[config.mk]
export PLATFORM = ihp-sg13g2
export DESIGN_NAME = dm_port_arbiter
export DESIGN_NICKNAME = d
export VERILOG_FILES = /design/src/rtl/dm_port_arbiter.sv
export SDC_FILE = /design/constraint.sdc
export NUM_CORES = 1
export LEC_CHECK = 0
export BUFFER_PORTS_ARGS = -buffer_cell sg13g2_buf_4
export CAP_MARGIN = 20
export CORE_MARGIN = 24
export CORE_UTILIZATION = 54
export DETAILED_ROUTE_END_ITERATION = 7
export HOLD_SLACK_MARGIN = 0.06
export PLACE_DENSITY = 0.95
export SKIP_LAST_GASP = 1
export SLEW_MARGIN = 40
export SYNTH_ARGS = -nofsm -noshare
export SYNTH_HDL_FRONTEND = slang
export SYNTH_SLANG_ARGS = --single-unit
[constraint.sdc]
create_clock -name clk -period 2.2 [get_ports clk]
set_input_delay 0.22 -clock clk [delete_from_list [all_inputs] [get_ports clk]]
set_output_delay 0.22 -clock clk [all_outputs]
set_load 0.02 [all_outputs]
[src/rtl/dm_port_arbiter.sv]
// Two-requester round-robin arbiter in front of a single-port data memory (DM); primes a shadow of DM[0] after reset.
// Latency: grant is combinational in the request cycle; rvalid/rdata and write data to DM follow one cycle after the grant.
// Backpressure: a losing requester holds its request until granted; one access per cycle, reads and writes never stall each other.
module dm_port_arbiter #(
    parameter int DMA_SIZE = 17,
    parameter int DMD_SIZE = 16
) (
    input  logic                clk,
    input  logic                rst_n,
    input  logic                r0_req,
    input  logic                r0_RbW,
    input  logic [DMA_SIZE-1:0] r0_a,
    input  logic [DMD_SIZE-1:0] r0_wdata,
    input  logic                r1_req,
    input  logic                r1_RbW,
    input  logic [DMA_SIZE-1:0] r1_a,
    input  logic [DMD_SIZE-1:0] r1_wdata,
    output logic                r0_gnt,
    output logic                r1_gnt,
    output logic                r0_rvalid,
    output logic                r1_rvalid,
    output logic [DMD_SIZE-1:0] rdata,
    output logic                ps_dm_a_chipSelect,
    output logic                ps_dm_a_RbW,
    output logic [DMA_SIZE-1:0] ps_dm_a,
    output logic [DMD_SIZE-1:0] dmDataIn,
    input  logic [DMD_SIZE-1:0] dmDataOut,
    output logic                init_done
);

    localparam logic [1:0] S_INIT_RD   = 2'd0;
    localparam logic [1:0] S_INIT_WAIT = 2'd1;
    localparam logic [1:0] S_RUN       = 2'd2;

    logic [1:0]          state;
    logic                prio_r1;    // 1: r1 wins the next tie (r0 was granted last)
    logic [DMA_SIZE-1:0] a_q;        // last address driven to DM
    logic                rbw_q;      // last RbW driven to DM
    logic [DMD_SIZE-1:0] wdata_q;    // write data for the write issued last cycle
    logic                iss_q;      // an access was issued last cycle
    logic                iss_wr_q;   // the access issued last cycle was a write
    logic [DMD_SIZE-1:0] shadow_q;   // true contents of the last address driven
    logic                run;
    logic                init_rd;
    logic                any_gnt;
    logic [DMD_SIZE-1:0] win_wdata;

    assign run     = (state == S_RUN);
    assign init_rd = (state == S_INIT_RD);

    // Round-robin grant: a lone request wins outright, a tie goes to the side not granted last.
    assign r0_gnt  = run & r0_req & (~r1_req | ~prio_r1);
    assign r1_gnt  = run & r1_req & (~r0_req |  prio_r1);
    assign any_gnt = r0_gnt | r1_gnt;

    // The priming read happens in the first cycle after release; gating with rst_n
    // keeps the chip select quiet while reset is still asserted.
    assign ps_dm_a_chipSelect = (init_rd & rst_n) | any_gnt;

    // Drive the winner's command to DM; with no access the address/RbW hold their last values.
    always_comb begin
        ps_dm_a     = a_q;
        ps_dm_a_RbW = rbw_q;
        win_wdata   = r0_wdata;
        if (init_rd) begin
            ps_dm_a     = '0;
            ps_dm_a_RbW = 1'b0;
        end else if (r0_gnt) begin
            ps_dm_a     = r0_a;
            ps_dm_a_RbW = r0_RbW;
            win_wdata   = r0_wdata;
        end else if (r1_gnt) begin
            ps_dm_a     = r1_a;
            ps_dm_a_RbW = r1_RbW;
            win_wdata   = r1_wdata;
        end
    end

    // DM rewrites the last driven address every cycle, so dmDataIn must always carry its
    // true contents: fresh write data, the value just read, or the shadow copy when idle.
    always_comb begin
        if (iss_wr_q) begin
            dmDataIn = wdata_q;
        end else if (iss_q) begin
            dmDataIn = dmDataOut;
        end else begin
            dmDataIn = shadow_q;
        end
    end

    // Read return data is the DM output in the cycle after a read grant, zero otherwise.
    assign rdata     = (r0_rvalid | r1_rvalid) ? dmDataOut : '0;
    assign init_done = run;

    // Priming sequence: one read of address 0, one cycle to capture it, then run forever.
    always_ff @(posedge clk or negedge rst_n) begin
        if (!rst_n) begin
            state <= S_INIT_RD;
        end else begin
            case (state)
                S_INIT_RD:   state <= S_INIT_WAIT;
                S_INIT_WAIT: state <= S_RUN;
                S_RUN:       state <= S_RUN;
                default:     state <= S_INIT_RD;
            endcase
        end
    end

    // Round-robin pointer follows whichever requester was granted.
    always_ff @(posedge clk or negedge rst_n) begin
        if (!rst_n) begin
            prio_r1 <= 1'b0;
        end else if (r0_gnt) begin
            prio_r1 <= 1'b1;
        end else if (r1_gnt) begin
            prio_r1 <= 1'b0;
        end
    end

    // Remember the last command driven so the DM port holds steady while idle.
    always_ff @(posedge clk or negedge rst_n) begin
        if (!rst_n) begin
            a_q   <= '0;
            rbw_q <= 1'b0;
        end else if (ps_dm_a_chipSelect) begin
            a_q   <= ps_dm_a;
            rbw_q <= ps_dm_a_RbW;
        end
    end

    // Track what was issued last cycle and keep the shadow copy of the last address current.
    always_ff @(posedge clk or negedge rst_n) begin
        if (!rst_n) begin
            iss_q    <= 1'b0;
            iss_wr_q <= 1'b0;
            wdata_q  <= '0;
            shadow_q <= '0;
        end else begin
            iss_q    <= ps_dm_a_chipSelect;
            iss_wr_q <= any_gnt & ps_dm_a_RbW;
            if (any_gnt & ps_dm_a_RbW) begin
                wdata_q <= win_wdata;
            end
            shadow_q <= dmDataIn;
        end
    end

    // Read-valid flags mark the cycle in which each requester's read data is on rdata.
    always_ff @(posedge clk or negedge rst_n) begin
        if (!rst_n) begin
            r0_rvalid <= 1'b0;
            r1_rvalid <= 1'b0;
        end else begin
            r0_rvalid <= r0_gnt & ~r0_RbW;
            r1_rvalid <= r1_gnt & ~r1_RbW;
        end
    end

endmodule
==> summary by stage, run 1 <==
STA
The worst setup skew after layout is 3.54 ps. Setup repair after global routing left no endpoint under its margin. At the pin with the least slew margin, the transition time is 341 ps. The hold violation total from the final report was 0. The final-report max-slew violation count is 0.

The remaining max-slew budget at the tightest pin is 0.864. The final clock period utilization by the worst path is 0.914. The peak clock frequency supported by timing is 498 MHz. The final period demand of the worst path is 2010 ps. Summed over all failing endpoints, the final setup total negative slack is 0 ps. The max-fanout violation count is 1. Setup violations remaining at the end of the flow were counted as 0.

Clock tree
Clock-pin slew was measured on the worst setup and hold paths at 30 ps. Gates resized during post-CTS repair numbered 0. The root buffer cell chosen for the clock tree is sg13g2_buf_4.

For the worst-skew pair, the clock arrives at the later sink with an insertion delay of 330 ps. The number of CTS-inserted buffers is 17. The H-tree was split into 4 levels. The post-CTS setup buffer count is 0.

The number of buffers between clock root and the deepest sink is 2. The count of clock tree sinks is 57. The CTS tree is done.

Route
After detailed routing, the total wire length is 15,600 um. In this run the remaining antenna-violating nets after routing total 0. The via density per instance is 5.89. For this block, wires on Metal2 add up to 7620 um. After detailed routing, the average wire length per cell comes to 29.6 um. The total length of routed Metal3 wires is 7340 um. The detailed-routing iteration count for the pre-antenna-repair pass is 4. The count of unresolved DRC violations after routing is 0.

Detailed routing inserted a total of 3,116 vias. The number of DRC markers in iteration 0 is 216. The amount of wire on Metal4 after detailed routing is 674 um.

Worst setup path
In this run the worst path has a maximum fanout of 8. STA classifies the critical path startpoint as a register. The arrival time of data at the critical path endpoint is 1790 ps.

STA classifies the critical path endpoint as an output port. Data on the critical path is required at its endpoint by 1980 ps. Measured in cells, the most critical reg-to-reg path has a length of 7.

The worst setup path is of the register to output port kind.

Global route
The Metal2 track demand over resource in global routing is 0.231. The total track usage is 0.0938. The pin count of the biggest net entering global routing is 17.

The initial antenna violation count is 0. The first global-routing pass estimated 22,800 um of wire. For this run, global-route usage on Metal4 was measured as 0.00432. The layer flagged by global routing as most heavily used is Metal2. The leftover overflow at the end of global routing is 0. The number of global-route vias before repair is 3,220. For this run, global-route usage on Metal3 was measured as 0.150.

Cells and area
Of the cells placed in the final design, the portion with a size suffix greater than 1 is 0.308. The final design instance area without fill is 8270 um^2. The count of cells in the finished layout, fillers not included, comes to 529. The final layout contains 612 nets.

The number of antenna diodes in the final layout is 0. The layout has 376 filler cells. The area added between synthesis and finish is 44.9%.

Floorplan
The floorplan step defined a die boundary enclosing 22,700 um^2. Tap insertion was completed with 0 tapcells. The die height is 151 um. The core region area is 10,100 um^2.

The initial cell density of the core is 0.565. 144 I/O pins were placed. The cell row count is 26. In this run the horizontal extent of the chip is 151 um.

Placed design
The final RePlAce weighted congestion is 0.582. The placed instances occupy a cell area of 7820 um^2. Including well taps, the total number of placed cells is 504.

Detailed placement ended at an HPWL of 12,800 um. The quantity of I/O buffers inserted on ports is 143.

Outcome
The flow ran to the end, but the final reports show violations. The final reports fail on max-fanout violations.

Yosys
The synthesized area per cell is 16.4 um^2. Ranked by total cell area, the synthesized netlist is headed by sg13g2_dfrbpq_1 49%, sg13g2_mux2_1 10%, sg13g2_o21ai_1 7.9%. The synthesized netlist net count is 435.

Synthesis produced a netlist whose cell count is 347. The share of the Yosys chip area taken by registers is 0.489. For this run, the number of Yosys warnings is 1. The number of flip-flops and latches in the synthesized netlist is 57. Counting distinct cell types in the post-synthesis netlist gives 24. The netlist area before placement is 5710 um^2. The largest area contributor in the netlist is sg13g2_dfrbpq_1. The share of Yosys cell area claimed by the top area cell type is 0.489.

Power
The maximum vdd drop is 3.76 mV. In this run the power density over the cells is 386 nW/um^2. The leakage power figure is 198 nW.

Flow run
Max-cap violations in this run came to 0.

Worst hold path
In this run the worst hold path is classified as input pin to register. The number of stages on the worst hold path is 3.
-- power breakdown --
part / internal, W / switching [W]
clock: 0.000556 / 0.000301
sequential: 0.00160 / 0.0000545
combinational: 0.000355 / 0.000325
total: 0.00251 / 0.000681
-- synth_stat cells, drive strengths merged --
| library cell | instances |
|---|---|
| dfrbpq | 57 |
| o21ai | 50 |
| nand2 | 35 |
| nor2b | 33 |
| mux2 | 32 |
| buf | 30 |
| and2 | 20 |
| nor2 | 20 |
| nor3 | 19 |
| a221oi | 17 |
| a21oi | 16 |
| inv | 8 |
| nand3 | 3 |
| nand4 | 2 |
| a21o | 1 |
| a22oi | 1 |
| nand2b | 1 |
| or2 | 1 |
| xor2 | 1 |
-- per-stage QoR --
stage                     power (W)  hold WS (ps)   util  setup slack, ps
final                       0.00319          85.3  0.819              190
after global routing        0.00331          74.0  0.819             56.4
after CTS                   0.00320          68.4  0.817              199
after detailed placement    0.00233           276  0.775              563
after global placement      0.00230           272  0.775              670
after floorplan             0.00200           258      -              924
-- state kept, by name, summed over array words and instances, names as in the netlist --
signal,count
state,2
shadow_q,16
iss_wr_q,1
r0_rvalid,1
wdata_q,16
a_q,17
rbw_q,1
prio_r1,1
r1_rvalid,1
iss_q,1
-- cells in the final DEF (no fill, tap or decap), types with 2 or more instances in the layout --
master	synthesis	layout
sg13g2_nor3_1	19	19
sg13g2_nor2_1	20	20
sg13g2_nand4_1	2	2
sg13g2_o21ai_1	50	50
sg13g2_nand3_1	3	3
sg13g2_a221oi_1	17	17
sg13g2_nand2_1	35	35
sg13g2_buf_1	17	43
sg13g2_nor2b_1	32	32
sg13g2_dfrbpq_1	57	57
sg13g2_inv_1	7	14
sg13g2_mux2_1	32	32
sg13g2_a21oi_1	16	16
sg13g2_buf_8	1	16
sg13g2_and2_1	20	20
sg13g2_buf_4	5	144
-- routing by layer --
layer	vias to the layer above	share of wire
Metal2	1407	0.49
Metal4	2	0.043
Metal3	99	0.47
Metal5	-	0.00013
Metal1	1608	-
-- final timing paths --
kind	start	end	slack, ps
hold / removal	r0_req	r0_rvalid$_DFF_PN0_	90
setup / recovery	state[1]$_DFF_PN0_	ps_dm_a[9]	190
setup reg to reg	state[1]$_DFF_PN0_	wdata_q[8]$_DFFE_PN0P_	570
min in group asynchronous	rst_n	a_q[3]$_DFFE_PN0P_	460
hold reg to reg	state[1]$_DFF_PN0_	state[1]$_DFF_PN0_	290
max in group asynchronous	rst_n	shadow_q[6]$_DFF_PN0_	890
-- cell families after synthesis --
kind of cell,count (synthesis),synth area share
DFF,57,0.489
muxes,32,0.102
AOI/OAI and AO/OA,85,0.152
and+or+nand+nor,134,0.197
xor gates and xnor gates,1,0.00254
buffers and inverters,38,0.0575
-- final cells by class --
cell class | instances | area, um^2 | area share
inverters | 8 | 45.4 | 0.00549
repair buffers | 188 | 2410 | 0.292
multi-input cells | 252 | 2590 | 0.313
clock buffers | 17 | 392 | 0.0474
clock inverters | 7 | 38.1 | 0.00461
flip-flops and latches | 57 | 2790 | 0.338
-- critical path: stages (launching register included) --
cell and delay [ps]:
sg13g2_dfrbpq_1 200, sg13g2_nor2b_2 180, sg13g2_nand3_1 290, sg13g2_buf_2 190, sg13g2_buf_1 160, sg13g2_a221oi_1 240, sg13g2_nor3_1 100, sg13g2_buf_4 110
-- what timing repair did --
item | in CTS | in global routing
hold buffers | 0 | 1
hold endpoints to repair | 0 | 1
setup endpoints to repair | 0 | 0
(Power assumes the default switching activity.)
==> inputs of run 2 (changes only) <==
--- a/config.mk
+++ b/config.mk
@@ -11,6 +11,7 @@
 export CORE_UTILIZATION = 54
 export DETAILED_ROUTE_END_ITERATION = 7
 export HOLD_SLACK_MARGIN = 0.06
+export MAX_ROUTING_LAYER = Metal4
 export PLACE_DENSITY = 0.95
 export SKIP_LAST_GASP = 1
 export SLEW_MARGIN = 40
==> run 2 against run 1 <==
Net effect: the run still ends with max-fanout violations unresolved; non-clock buffer count unchanged; fmax about the same; cell count unchanged; register-to-register slack about the same; flip-flop and latch count unchanged; combinational power about the same.
==> summary by stage, run 2 (synthesis gave the netlist of run 1 again) <==
Worst setup path
The arrival time of data at the critical path endpoint is 1790 ps (about the same). The startpoint of the worst-slack reg-to-reg timing path is state[1]$_DFF_PN0_ (unchanged). The peak fanout along the critical path is 8 (unchanged).

The reg2reg setup slack is 580 ps (was 570 ps). The start point of the critical path is state[1]$_DFF_PN0_ (unchanged). The capturing element type of the critical path was an output port (unchanged). Cell chain of the critical path: nor2b_2 -> nand3_1 -> buf_2 -> buf_1 -> a221oi_1 -> nor3_1 -> buf_4 (unchanged).

The class of the most critical setup path is register to output port (unchanged). The required time of the critical path was 1980 ps (about the same). The type of origin of the critical path is a register (unchanged). The slowest cell on the critical path was sg13g2_nand3_1 (unchanged). The largest delay contributor family on the critical path is simple AND/OR/NAND/NOR gates (unchanged). The largest stage delay on the critical path is 280 ps (was 290 ps). The count of buffer and inverter cells on the critical path is 3 (unchanged).

Floorplan
The tap cell count is 0 (unchanged). The die boundary width is 151 um (unchanged). The cell row count came to 26 (unchanged). The boundary pin count is 144 (unchanged). The core region area was 10,100 um^2 (unchanged). The area of the die came to 22,700 um^2 (unchanged). The die height is 151 um (unchanged). The initial cell density of the core is 0.565 (unchanged).

Clock tree
The post-CTS resize count is 0 (unchanged). The CTS H-tree depth came to 4 (unchanged). The clock latency at the later pin of the worst-skew pair is 330 ps (about the same). The number of buffers between clock root and the deepest sink came to 2 (unchanged).

The clock transition at the registers of the reported paths came to 30 ps (about the same). The CTS tree was done (unchanged). The count of clock tree sinks is 57 (unchanged). The post-CTS setup buffer count is 0 (unchanged).

The number of CTS-inserted buffers is 17 (unchanged). The clock root buffer is sg13g2_buf_4 (unchanged).

Route
The number of vias after detailed routing is 3,150 (was 3,116). The Metal2 layer wirelength in the final routing is 7720 um (was 7620 um). The count of unresolved DRC violations after routing came to 0 (unchanged). The detailed-routing iteration count for the pre-antenna-repair pass came to 4 (unchanged).

The number of DRC markers in iteration 0 is 213 (was 216). The total length of routed Metal3 wires is 7360 um (was 7340 um). The per-cell routed wire length was 29.8 um (was 29.6 um). The final antenna-violating net count is 0 (unchanged). The via density per instance came to 5.95 (was 5.89). The total detailed-routing wirelength is 15,700 um (was 15,600 um). The highest routed metal layer is Metal4 (was Metal5). The amount of wire on Metal4 after detailed routing was 662 um (was 674 um).

STA
The final clock period utilization by the worst path is 0.913 (was 0.914). Unrepaired setup endpoints after global routing: no (unchanged). The remaining max-slew budget at the tightest pin came to 0.858 (was 0.864). The final period demand of the worst path is 2010 ps (about the same). The peak clock frequency supported by timing is 498 MHz (about the same). The final number of setup-violating endpoints is 0 (unchanged).

The pin slew with the least headroom to its limit is 355 ps (was 341 ps). The worst hold slack after final layout is 86.8 ps (was 85.3 ps). The final-report max-slew violation count was 0 (unchanged). The worst setup skew after layout came to 3.87 ps (was 3.54 ps). The final worst slack was 192 ps (was 190 ps). The max-fanout violation count is 1 (unchanged). The hold violation total from the final report is 0 (unchanged). The post-route setup TNS was 0 ps (unchanged).

Cells and area
The number of nets in the finished design is 612 (unchanged). The final-layout fill cell count was 376 (unchanged). The fraction of final layout cells sized beyond drive strength 1 is 0.308 (unchanged). The multi-input combinational cell area was 2590 um^2 (unchanged).

Commonest cells after routing, fill and taps aside: 144 x sg13g2_buf_4, 57 x sg13g2_dfrbpq_1, 50 x sg13g2_o21ai_1, 43 x sg13g2_buf_1, 35 x sg13g2_nand2_1 (unchanged). The register area is 2790 um^2 (unchanged). The most common cell after layout, fill and taps aside is sg13g2_buf_4 (unchanged). The final antenna diode count came to 0 (unchanged). The flip-flop count of the largest register, all copies and words added is 17 (unchanged). The post-layout utilization of the core is 0.819 (unchanged).

The area added between synthesis and finish was 44.9% (unchanged). The register ranked first by flip-flop count is a_q (unchanged). The final design instance area without fill came to 8270 um^2 (unchanged). Biggest regs: a_q (17), shadow_q (16), wdata_q (16) (unchanged).

Power
The power density over the cells is 386 nW/um^2 (about the same). The leakage power figure is 198 nW (unchanged). The maximum vdd drop was 3.74 mV (was 3.76 mV). The internal power contribution came to 0.00251 W (about the same). The fraction of power consumed by combinational cells is 0.214 (was 0.213). The clock network fraction of total power is 0.268 (was 0.269). The net switching fraction of the power is 0.213 (about the same).

The portion of total power attributed to sequential cells was 0.519 (was 0.518). The net switching power is 0.000679 W (was 0.000681 W).

Global route
The pin count of the biggest net entering global routing was 17 (unchanged). The total track usage is 0.130 (was 0.0938). The initial antenna violation count is 0 (unchanged). The global-route wire length before repair came to 22,900 um (was 22,800 um).

The leftover overflow at the end of global routing was 0 (unchanged). The number of global-route vias before repair is 3,226 (was 3,220).

Outcome
Result of the run: finished, violations left (unchanged). Violations in the final reports: max-fanout violations (unchanged).

Worst hold path
The start point of the worst hold path is r0_req (unchanged). The path type of the worst min-delay path is input pin to register (unchanged).

Placed design
The worst-case setup slack after placement was 563 ps (unchanged). The half-perimeter wire length after detailed placement is 12,800 um (unchanged). The placement-stage cell area is 7820 um^2 (unchanged). The final RePlAce weighted congestion is 0.728 (was 0.582). The quantity of I/O buffers inserted on ports came to 143 (unchanged).

Flow run
The count of maximum capacitance violations is 0 (unchanged).
==> run 2: power by group through the flow <==
stage | clock network, W | registers, W | logic (W)
4_1_cts | 0.000865 | 0.00165 | 0.000682
3_5_place_dp | 0 | 0.00166 | 0.000671
6_report | 0.000853 | 0.00165 | 0.000681
5_1_grt | 0.000909 | 0.00167 | 0.000731
2_1_floorplan | 0 | 0.00164 | 0.000355
3_3_place_gp | 0 | 0.00165 | 0.000650
==> run 2: path summary, 6_finish.rpt <==
| kind | endpoint | cells after the start |
|---|---|---|
| setup / recovery | ps_dm_a[9] | 7 |
| hold / removal | r0_rvalid$_DFF_PN0_ | 3 |
| setup reg to reg | wdata_q[8]$_DFFE_PN0P_ | 7 |
| hold reg to reg | a_q[6]$_DFFE_PN0P_ | 2 |
| max in group asynchronous | shadow_q[6]$_DFF_PN0_ | 6 |
| min in group asynchronous | a_q[3]$_DFFE_PN0P_ | 2 |
==> run 2: layout make-up <==
class | instances | share of cell area
Multi-Input combinational cell | 252 | 0.313
Clock inverter | 7 | 0.00461
Inverter | 8 | 0.00549
Sequential cell | 57 | 0.338
Timing Repair Buffer | 188 | 0.292
Clock buffer | 17 | 0.0474
==> run 2: routing by layer <==
layer   up-vias  track usage
Metal3      114        0.150
Metal4        0      0.00350
Metal2     1429        0.232
Metal1     1607            -
Metal5        -            -
==> run 2: what timing repair did <==
| action | 4_1_cts | 5_1_grt |
|---|---|---|
| setup endpoints to repair | 0 | 0 |
| hold buffers | 0 | 1 |
| hold endpoints to repair | 0 | 1 |
==> run 2: worst min-delay path, cell delays in order <==
cell and delay (ps):
sg13g2_buf_4 60, sg13g2_nand4_1 60, sg13g2_inv_1 30
==> run 2: metrics by stage <==
stage | power, W | std cells
final | 0.00319 | 529
after global placement | 0.00230 | 504
after detailed placement | 0.00233 | 504
after CTS | 0.00320 | 528
after global routing | 0.00331 | 529
after floorplan | 0.00200 | 347
